<file path="config.mk">
export PLATFORM = ihp-sg13g2
export DESIGN_NAME = mux_nto1_reg
export DESIGN_NICKNAME = d
export VERILOG_FILES = /design/src/rtl/mux_nto1_reg.sv
export SDC_FILE = /design/constraint.sdc
export NUM_CORES = 1
export LEC_CHECK = 0
export BUFFER_PORTS_ARGS = -buffer_cell sg13g2_buf_2
export CORE_ASPECT_RATIO = 0.8
export CORE_UTILIZATION = 42
export DETAILED_ROUTE_END_ITERATION = 8
export GPL_TIMING_DRIVEN = 1
export PLACE_DENSITY = 0.78
export SYNTH_ARGS = -nofsm -noshare
export SYNTH_HDL_FRONTEND = slang
export SYNTH_SLANG_ARGS = --single-unit
</file>
<file path="constraint.sdc">
create_clock -name clk -period 1.4 [get_ports clk]
set_input_delay 0.07 -clock clk [delete_from_list [all_inputs] [get_ports clk]]
set_output_delay 0.07 -clock clk [all_outputs]
set_load 0.01 [all_outputs]
</file>
<file path="src/rtl/mux_nto1_reg.sv">
// Registered N-to-1 operand multiplexer with valid/ready on every channel.
// Explicit-select (MODE=0) or round-robin (MODE=1) choice of the producer.
module mux_nto1_reg #(
    parameter int W     = 64,
    parameter int N     = 4,
    parameter int SEL_W = $clog2(N),
    parameter int MODE  = 0,
    parameter int CNT_W = 16
) (
    input  logic               clk,
    input  logic               rst_b,
    input  logic [N*W-1:0]     in_data,
    input  logic [N-1:0]       in_valid,
    output logic [N-1:0]       in_ready,
    input  logic [SEL_W-1:0]   sel,
    output logic [W-1:0]       out_data,
    output logic [SEL_W-1:0]   out_src,
    output logic               out_valid,
    input  logic               out_ready,
    output logic [CNT_W-1:0]   xfer_cnt
);

    localparam logic [SEL_W:0] N_L = (SEL_W+1)'(N);

    logic [W-1:0]     out_data_r;
    logic [SEL_W-1:0] out_src_r;
    logic             out_valid_r;
    logic [CNT_W-1:0] xfer_cnt_r;
    logic [SEL_W-1:0] rr_ptr_r;

    logic             load_en_s;
    logic             cand_ok_s;
    logic             cand_vld_s;
    logic [SEL_W-1:0] cand_idx_s;
    logic [W-1:0]     cand_data_s;
    logic             grant_s;
    logic [N-1:0]     rot_s;
    logic [SEL_W-1:0] offset_s;
    logic [SEL_W:0]   sum_s;
    logic [N-1:0]     in_ready_s;

    // Candidate selection, grant decision and per-channel ready.
    always_comb begin
        load_en_s   = !out_valid_r || out_ready;
        cand_ok_s   = 1'b0;
        cand_vld_s  = 1'b0;
        cand_idx_s  = '0;
        cand_data_s = '0;
        rot_s       = '0;
        offset_s    = '0;
        sum_s       = '0;
        in_ready_s  = '0;
        if (MODE == 0) begin
            cand_idx_s = sel;
            for (int i = 0; i < N; i++) begin
                if (sel == SEL_W'(i)) begin
                    cand_ok_s  = 1'b1;
                    cand_vld_s = in_valid[i];
                end else begin
                    cand_ok_s  = cand_ok_s;
                end
            end
        end else begin
            // Rotate so bit 0 is the channel at rr_ptr; lowest set bit wins.
            rot_s = N'({in_valid, in_valid} >> rr_ptr_r);
            for (int k = N - 1; k >= 0; k--) begin
                if (rot_s[k]) begin
                    offset_s = SEL_W'(k);
                end else begin
                    offset_s = offset_s;
                end
            end
            sum_s = {1'b0, rr_ptr_r} + {1'b0, offset_s};
            if (sum_s >= N_L) begin
                sum_s = sum_s - N_L;
            end else begin
                sum_s = sum_s;
            end
            cand_idx_s = sum_s[SEL_W-1:0];
            cand_ok_s  = |in_valid;
            cand_vld_s = |in_valid;
        end
        for (int i = 0; i < N; i++) begin
            if (cand_idx_s == SEL_W'(i)) begin
                cand_data_s   = in_data[i*W +: W];
                in_ready_s[i] = load_en_s && cand_ok_s;
            end else begin
                in_ready_s[i] = 1'b0;
            end
        end
        grant_s = load_en_s && cand_ok_s && cand_vld_s;
    end

    // Output register, transfer counter and round-robin pointer.
    always_ff @(posedge clk or negedge rst_b) begin
        if (!rst_b) begin
            out_data_r  <= '0;
            out_src_r   <= '0;
            out_valid_r <= 1'b0;
            xfer_cnt_r  <= '0;
            rr_ptr_r    <= '0;
        end else begin
            if (grant_s) begin
                out_data_r  <= cand_data_s;
                out_src_r   <= cand_idx_s;
                out_valid_r <= 1'b1;
            end else if (out_valid_r && out_ready) begin
                out_valid_r <= 1'b0;
            end
            if (out_valid_r && out_ready) begin
                xfer_cnt_r <= xfer_cnt_r + CNT_W'(1);
            end
            if ((MODE != 0) && grant_s) begin
                if (cand_idx_s == SEL_W'(N - 1)) begin
                    rr_ptr_r <= '0;
                end else begin
                    rr_ptr_r <= cand_idx_s + SEL_W'(1);
                end
            end
        end
    end

    assign in_ready  = in_ready_s;
    assign out_data  = out_data_r;
    assign out_src   = out_src_r;
    assign out_valid = out_valid_r;
    assign xfer_cnt  = xfer_cnt_r;

endmodule

</file>
[Word level (Yosys, flattened, before mapping)]
Index checks and enable logic that the tools add are counted.
Storage, ports and cells
  register bits: 83
  input bits: 265
  output and inout port bits: 87
  word-level logic and storage cells: 33
Cells by class
  $add $sub $neg: 1
  eq/ne operators: 3
  multiplexer cells: 18
  reductions and logical operators: 7
Operator list (count)
  64-bit 2-to-1 mux: 4
  16-bit by 1-bit adder with 16-bit output (second input constant): 1
  1-bit 2-to-1 mux: 14
  2-bit == test (second input constant): 2
  1-bit logical AND: 3
  2-bit by 1-bit == test with 1-bit output (second input constant): 1
  2-bit logical NOT: 1
  2-bit nonzero test: 1
  1-bit logical NOT: 1
  1-bit logical OR: 1

[Logic depth before layout (Yosys ltp)]
Gate-level depths: netlist of the first run.
  depth after elaboration: 8
  gate-level depth with buffers: 8
  mapped depth without buffers: 4

[Worst setup path after synthesis of the first run]
Ideal clock, no wire load.
  path type: flip-flop to flip-flop
  start: reg out_valid_r, in the netlist out_valid
  end: reg xfer_cnt_r[10], in the netlist xfer_cnt[10]
  setup time: 123 ps
  arrival: 939 ps
  data required time: 1277 ps
  path slack: 338 ps
  stages on the path, launching flop included: 6
  path buffers: 1
  period minus slack after synthesis: 1062 ps
  cell sequence: dfrbpq_1 -> nand4_1 -> buf_4 -> nor3_2 -> nand4_1 -> xnor2_1
Between the ends
  cells in the longest elaborated chain, start to end: 1
Ends and longest elaborated chain
  from (decl): RTL line 27  | logic out_valid_r;
  from (signal assigned): RTL line 99  | out_valid_r <= 1'b0;
  from (signal assigned): RTL line 106  | out_valid_r <= 1'b1;
  from (signal assigned): RTL line 108  | out_valid_r <= 1'b0;
  1-bit logical AND: RTL line 110  | if (out_valid_r && out_ready) begin
  to (signal assigned): RTL line 111  | xfer_cnt_r <= xfer_cnt_r + CNT_W'(1);
  to (decl): RTL line 28  | logic [CNT_W-1:0] xfer_cnt_r;
Every way passes these cells.
A chain may end at the register's enable or synchronous reset.

[Worst setup path in the final report of the first run]
  start: in sel[1]
  end: out in_ready[2]
Between the ends
  cells in the longest elaborated chain, start to end: 7
  elaborated cells between the ends (all ways): 10
  those cells by class: 3 x eq/ne; 5 x mux; 2 x reduce/logical
Ends and longest elaborated chain
  from (decl): RTL line 15  | input logic [SEL_W-1:0] sel,
  2-bit logical NOT: RTL line 56  | if (sel == SEL_W'(i)) begin
  1-bit 2-to-1 mux (4 in series): RTL line 56
  1-bit logical AND: RTL line 86  | in_ready_s[i] = load_en_s && cand_ok_s;
  1-bit 2-to-1 mux *: RTL line 84  | if (cand_idx_s == SEL_W'(i)) begin
  to (decl): RTL line 14  | output logic [N-1:0] in_ready,
Every way passes the cells marked *; elsewhere a longest branch is shown, timed or not.

==> results of run 1 <==
[worst max-delay path, stage by stage]
cell and delay, ns:
buf_2 0.07, buf_2 0.15, buf_2 0.15, buf_2 0.19, buf_1 0.21, and3_1 0.17
buf_2 0.09
[synth_stat cells]
cell,number
nand4_1,4
nor3_2,1
buf_4,3
nor3_1,3
nor2b_1,1
xnor2_1,13
inv_1,4
nor2_1,3
or2_1,1
o21ai_1,1
nand3_1,5
mux2_1,65
buf_8,5
and3_1,2
buf_1,6
buf_2,11
mux4_1,65
nand2b_1,1
xor2_1,3
dfrbpq_1,83
nand2_1,9
[worst paths after layout]
check	depth (start not counted)	slack, ns	to
max	7	0.22	in_ready[2]
min	3	0.12	out_data[6]
max reg2reg	5	0.25	xfer_cnt[9]
min reg2reg	2	0.29	out_src[0]
max in group asynchronous	4	0.59	out_data[31]
min in group asynchronous	2	0.33	out_data[15]
[power groups by stage]
stage | registers (W) | logic (W) | clock network (W)
CTS | 0.00418 | 0.00179 | 0.00255
global route | 0.00423 | 0.00189 | 0.00264
detailed placement | 0.00420 | 0.00177 | 0
global placement | 0.00418 | 0.00173 | 0
finish | 0.00417 | 0.00177 | 0.00251
floorplan | 0.00427 | 0.000755 | 0
[logic make-up after synthesis]
family,after synthesis,synth area share
mux,130,0.427
flops,83,0.475
simple gates,30,0.0318
buf+inv,29,0.0381
xor+xnor,16,0.0271
compound gates,1,0.00106
[sequential cells by signal, summed over array words and instances (netlist names)]
name / flops
out_data: 64
out_valid: 1
xfer_cnt: 16
out_src: 2
[timing repair]
action                                 4_1_cts  5_1_grt
endpoints found under the hold margin        3        0
setup endpoints to repair                    0        0
hold buffers                                 2        0
[final cells by class]
cell class / count / area, µm²
flip-flops and latches: 83 / 4070
inverters: 4 / 21.8
repair buffers: 411 / 3730
clock inverters: 13 / 70.8
clock buffers: 17 / 749
multi-input cells: 177 / 4170
fillers: 914 / 7070
[layer usage]
layer | up-vias | share of wire | global-route usage
Metal1 | 2099 | - | -
Metal2 | 1906 | 0.54 | 0.270
Metal3 | 69 | 0.45 | 0.171
Metal4 | 0 | 0.015 | 0.000861
Metal5 | - | 0 | 0
[per-stage QoR]
step	setup slack (ns)	power, W	util
after floorplan	0.338	0.00503	-
after CTS	0.230	0.00852	0.644
final	0.221	0.00845	0.644
after global routing	0.146	0.00876	0.644
after global placement	0.189	0.00591	0.601
after detailed placement	0.149	0.00598	0.601
==> impl_metrics.ini, run 1 <==
[cells_and_area]
drive_gt1_frac = 0.549
fin_cells = 705
area_delta_synth_final_pct = 49.6
nNetsFinal = 959
most-common-layout-cells = buf_2, dfrbpq_1, mux4_1, mux2_1, buf_1
final_common_cell = buf_2
postLayoutCellArea_um2 = 12800
diodes = 0

[timing]
fin_crit_ns = 1.18
whs_ns = 0.122
drv_fanout = 1
finalHoldViolCount = 0
rsz0062_at_grt = no
layout_worst_path_cycle_share = 0.842
fmax_ghz = 0.848
slew_headroom = 0.857
max_slew.worst_pin.slew_ns = 0.359
drv_slew = 0
clock_skew_ns = 0.00564
final.setup.tns_ns = 0
setup_viol = 0

[power]
p_sw_w = 0.00170
clockPowerShare = 0.297
power.internal_w = 0.00675
leakagePower_nw = 564
power_frac_comb = 0.209
switching_share = 0.201
vdd_ir_drop_max_mv = 8.97
power.density_nw_per_um2 = 660
power_frac_seq = 0.494

[clocking]
path_clk_slew_ns = 0.03
clockRootBuffer = buf_8
post-cts-setup-buffer-count = 0
cts.sinks = 83
clk_path_buf_depth = 2
cts_tree = done
cts_buffers = 17
h-tree-depth = 4
clock_latency_ns = 0.29
cts_resized = 0

[worst_setup_path]
worstSetupStartpointType = primary input
path_max_fanout = 8
cp.required_ns = 1.33
path_class = in2out
startpoint = sel[1]
crit_arrival_ns = 1.11
worstReg2RegStart = out_valid
end_kind = output pin

[floorplanning]
die_h_um = 163
die_w_um = 195
fp.coreArea_um2 = 19900
taps = 0
die-area_um2 = 31700
initial_core_util = 0.431
io_pins = 352
row_count = 33

[drt]
drt_wl_total_um = 25900
wl_metal3_um = 11600
routed-wl-metal4_um = 378
wl_metal2_um = 13900
antenna_left = 0
drc_errors = 0
vias_per_cell = 5.78
num_vias = 4074
drt_first_pass_iters = 4
drtIter0Drc = 203
wl_per_cell_um = 36.8

[global_route]
grt_max_degree = 17
grt_pass1_wl_um = 37500
grt_pass1_vias = 4518
grt_use_total = 0.107
antenna_found_initial = 0
grt-ovfl-total = 0

[placed_design]
hpwl_um = 22300
port_buffers = 351
place_area_um2 = 12000
finalWeightedCongestion = 0.659
placedCellCount = 673

[synthesis]
netlist_instances = 289
ys_top_cells_by_area = dfrbpq_1, mux4_1, mux2_1, xnor2_1, buf_8
synth.lib_cells_used.distinct = 21
ys_seq_area_frac = 0.475
syn_avg_cell_area_um2 = 29.6
synthesis.area_um2 = 8560
synth_top_cell_by_area = dfrbpq_1
ys_ff_latch = 83
yosys.area.top_type_share = 0.475
yosysWarnings = 1
synth_nets = 554

[job]
maxCapViolCount = 0

[worst_hold_path]
hold_class = in2reg
min_from = in_data[70]

[run_status]
violations = max-fanout violations
run_status = finished with violations
No activity file was read; power rests on OpenSTA's default activity.
==> run 2: changes to the inputs <==
clock period = 1.2 ns   (was 1.4 ns; I/O delays follow)
==> impl_metrics.ini, run 2 (synthesis results as in run 1) <==
[cells_and_area]
drive_gt1_frac = 0.567
nNetsFinal = 954
most-common-layout-cells = buf_2, dfrbpq_1, mux4_1, mux2_1, buf_1
largest_reg_flops = 64
final_common_cell = buf_2
diodes = 0
postLayoutCellArea_um2 = 12800
nFillCells = 926
area_delta_synth_final_pct = 49.6

[worst_setup_path]
cp-endpoint = out_data[28]
path_max_fanout = 8
crit_chain = dlygate4sd3_1 > buf_2 > nand2b_1 > nand2_1 > buf_8 > buf_1 > mux2_1
r2r_slack_ns = 0.10
path_class = in2reg
end_kind = flip-flop
startpoint = out_ready
cp.required_ns = 1.36
critical_path.max_stage_delay_ns = 0.37
reg2reg_to = out_data[28]
worstReg2RegStart = out_valid
reg2regPathDepth = 5
crit_arrival_ns = 1.29
slowest_stage = dlygate4sd3_1
worstSetupStartpointType = primary input

[power]
power_frac_seq = 0.493
clockPowerShare = 0.297
p_sw_w = 0.00199
power_frac_comb = 0.210
leakagePower_nw = 560
power.internal_w = 0.00787
power.density_nw_per_um2 = 770
total_power_w = 0.00986
switching_share = 0.202
vdd_ir_drop_max_mv = 30.9

[floorplanning]
row_count = 33
fp.coreArea_um2 = 19900
die_h_um = 163
taps = 0
die-area_um2 = 31700
io_pins = 352
die_w_um = 195
initial_core_util = 0.431

[clocking]
cts.sinks = 83
cts_tree = done
post-cts-setup-buffer-count = 0
path_clk_slew_ns = 0.03
cts_buffers = 17
clk_path_buf_depth = 2
h-tree-depth = 4
clock_latency_ns = 0.29
clockRootBuffer = buf_8

[timing]
drv_fanout = 1
layout_worst_path_cycle_share = 0.935
fmax_ghz = 0.892
final.setup.tns_ns = 0
max_slew.worst_pin.slew_ns = 0.261
drv_slew = 0
rsz0062_at_grt = no
fin_crit_ns = 1.12
finalHoldViolCount = 0
setup_viol = 0
slew_headroom = 0.896
clock_skew_ns = 0.00566

[drt]
num_vias = 4079
vias_per_cell = 5.83
drt_first_pass_iters = 4
wl_per_cell_um = 35.8
antenna_left = 0
drc_errors = 0
drt_wl_total_um = 25100
drtIter0Drc = 149

[global_route]
antenna_found_initial = 0
grt_pass1_wl_um = 36600
grt_pass1_vias = 4621
grt_use_total = 0.104
grt-ovfl-total = 0
grt_max_degree = 17

[worst_hold_path]
hold_class = in2async

[placed_design]
finalWeightedCongestion = 0.659
hpwl_um = 21800
port_buffers = 351
place_area_um2 = 12000

[job]
maxCapViolCount = 0

[run_status]
run_status = finished with violations
violations = max-fanout violations
run 2: power by group through the flow:
stage / logic (W) / clock network (W) / registers [W]
after detailed placement: 0.00207 / 0 / 0.00490
after floorplan: 0.000881 / 0 / 0.00498
after CTS: 0.00208 / 0.00299 / 0.00488
after global routing: 0.00221 / 0.00309 / 0.00493
after global placement: 0.00203 / 0 / 0.00488
final: 0.00207 / 0.00293 / 0.00487
run 2: how the worst min path moves through the flow:
stage | startpoint | to | slack, ns | depth (start not counted)
3_3_place_gp | xfer_cnt[15] | xfer_cnt[15] | 0.27 | 1
2_1_floorplan | rst_b | out_data[0] | 0.16 | 0
5_1_grt | rst_b | out_data[30] | 0.01 | 1
3_5_place_dp | xfer_cnt[15] | xfer_cnt[15] | 0.28 | 1
6_report | rst_b | out_data[30] | 0.04 | 1
4_1_cts | rst_b | out_data[30] | 0.02 | 1
run 2: worst max-delay path: cells and delay by family:
family	cells	cell delay, ns
buffers and inverters	4	0.76
and+or+nand+nor	2	0.24
muxes	1	0.23
run 2: layout make-up:
class / count / area [µm²] / share of cell area
clock buffer: 17 / 749 / 0.0585
multi-input combinational: 177 / 4170 / 0.325
sequential: 83 / 4070 / 0.317
clock inverter: 13 / 70.8 / 0.00552
inverter: 4 / 21.8 / 0.00170
timing repair buffer: 406 / 3730 / 0.291
run 2: per-layer routing:
layer   up-vias  track usage  wire length, µm
Metal5        -            0                0
Metal4        0      0.00158              512
Metal3       75        0.177            11900
Metal2     1913        0.245            12700
Metal1     2091            -                -
run 2: what timing repair did:
| item | in CTS | in global routing |
|---|---|---|
| hold endpoints to repair | 2 | 0 |
| hold buffers | 1 | 0 |
| resized for setup | 0 | 0 |
run 2: through the flow:
| stage | worst slack, ns | std cells | hold WS [ns] | utilization |
|---|---|---|---|---|
| after floorplan | 0.138 | 289 | 0.157 | - |
| after global placement | 0.0582 | 669 | 0.271 | 0.602 |
| after detailed placement | 0.00779 | 669 | 0.277 | 0.602 |
| after CTS | 0.0854 | 700 | 0.0212 | 0.644 |
| after global routing | 0.0309 | 700 | 0.0134 | 0.644 |
| final | 0.0784 | 700 | 0.0409 | 0.644 |
==> run 3: changes to the inputs <==
RECOVER_POWER = 50   (was unset)
==> impl_metrics.ini, run 3 (synthesis results as in run 1) <==
[timing]
final.setup.tns_ns = 0
finalHoldViolCount = 0
rsz0062_at_grt = no
clock_skew_ns = 0.00513
drv_slew = 0
max_slew.worst_pin.slew_ns = 0.265
drv_fanout = 1
slew_headroom = 0.894
fin_crit_ns = 1.11
fmax_ghz = 0.897
setup_ws_ns = 0.0850
setup_viol = 0
layout_worst_path_cycle_share = 0.929

[cells_and_area]
most-common-layout-cells = buf_2, dfrbpq_1, buf_1
nFillCells = 947
diodes = 0
drive_gt1_frac = 0.501
utilization = 0.639
area_delta_synth_final_pct = 48.3
largest_reg_flops = 64
final_common_cell = buf_2
postLayoutCellArea_um2 = 12700
nNetsFinal = 954

[power]
leakagePower_nw = 562
vdd_ir_drop_max_mv = 18.7
power.density_nw_per_um2 = 770
total_power_w = 0.00977

[global_route]
use_metal4 = 0.00158
grt_pass1_wl_um = 36600
grt_util_metal3 = 0.177
grt_busiest_layer = Metal2
grt_pass1_vias = 4621
gr-usage-metal2 = 0.245
grt_max_degree = 17
antenna_found_initial = 0
grt_use_total = 0.104
grt-ovfl-total = 0

[worst_setup_path]
worstReg2RegStart = out_valid
crit_family = buffers and inverters
critical_path.max_stage_delay_ns = 0.37
reg2reg_to = xfer_cnt[15]
cp.required_ns = 1.36
worstSetupStartpointType = primary input
r2r_slack_ns = 0.10
slowest_stage = dlygate4sd3_1
reg2regPathDepth = 5
crit_buf_inv = 4
crit_chain = dlygate4sd3_1 > buf_2 > nand2b_1 > nand2_1 > buf_8 > buf_1 > mux2_1
path_max_fanout = 8
crit_arrival_ns = 1.28
path_class = in2reg
end_kind = flip-flop

[floorplanning]
taps = 0
fp.coreArea_um2 = 19900
row_count = 33
initial_core_util = 0.431
io_pins = 352
die_w_um = 195
die_h_um = 163
die-area_um2 = 31700

[drt]
wl_metal3_um = 11900
wl_per_cell_um = 35.8
wl_metal2_um = 12700
num_vias = 4041
antenna_left = 0
routed-wl-metal4_um = 419
vias_per_cell = 5.77
drt_first_pass_iters = 4
drc_errors = 0
drt_wl_total_um = 25000
drtIter0Drc = 148

[placed_design]
hpwl_um = 21800
place_area_um2 = 12000
finalWeightedCongestion = 0.659
port_buffers = 351
place_ws_ns = 0.00779

[clocking]
clock_latency_ns = 0.29
clockRootBuffer = buf_8
h-tree-depth = 4
clk_path_buf_depth = 2
cts.sinks = 83
post-cts-setup-buffer-count = 0
cts_buffers = 17
cts_tree = done
path_clk_slew_ns = 0.03

[run_status]
run_status = finished with violations
violations = max-fanout violations

[worst_hold_path]
hold_class = in2async

[job]
maxCapViolCount = 0
-- run 3: cell count changes in the layout (fill, tap and decap cells not counted) --
cell	before	now
buf_1	26	72
buf_8	5	3
buf_2	369	325
-- run 3: area by class of cell --
class	instances	area [µm²]	area share
Multi-Input combinational cell	177	4170	0.328
Sequential cell	83	4070	0.320
Timing Repair Buffer	406	3620	0.285
Clock buffer	17	749	0.0590
Clock inverter	13	70.8	0.00557
Inverter	4	21.8	0.00171
-- run 3: what timing repair did --
action | CTS | global route
endpoints found under the hold margin | 2 | 0
endpoints found under the setup margin | 0 | 0
gates resized for setup | 0 | 0
hold buffers | 1 | 0
-- run 3: power breakdown --
part | internal (W) | total (W) | switching [W]
logic | 0.00117 | 0.00199 | 0.000818
clock network | 0.00202 | 0.00293 | 0.000903
registers | 0.00461 | 0.00486 | 0.000254
-- run 3: routing by layer --
layer   vias to the layer above  share of wire
Metal2                     1889           0.51
Metal1                     2092              -
Metal3                       60           0.48
Metal4                        0          0.017
Metal5                        -              0
-- run 3: worst max-delay path by stage --
stage	end	slack, ns	depth (start not counted)	startpoint
after floorplan	xfer_cnt[10]	0.14	5	out_valid
after CTS	out_data[28]	0.09	7	out_ready
after global routing	in_ready[2]	0.03	6	sel[1]
after global placement	out_data[36]	0.06	6	sel[1]
after detailed placement	out_data[32]	0.008	6	sel[1]
final	out_data[28]	0.09	7	out_ready
-- run 3: per-stage QoR --
stage	std cells	hold slack [ns]
detailed placement	669	0.277
finish	700	0.0936
global route	700	0.0803
CTS	700	0.0212
global placement	669	0.271
floorplan	289	0.157
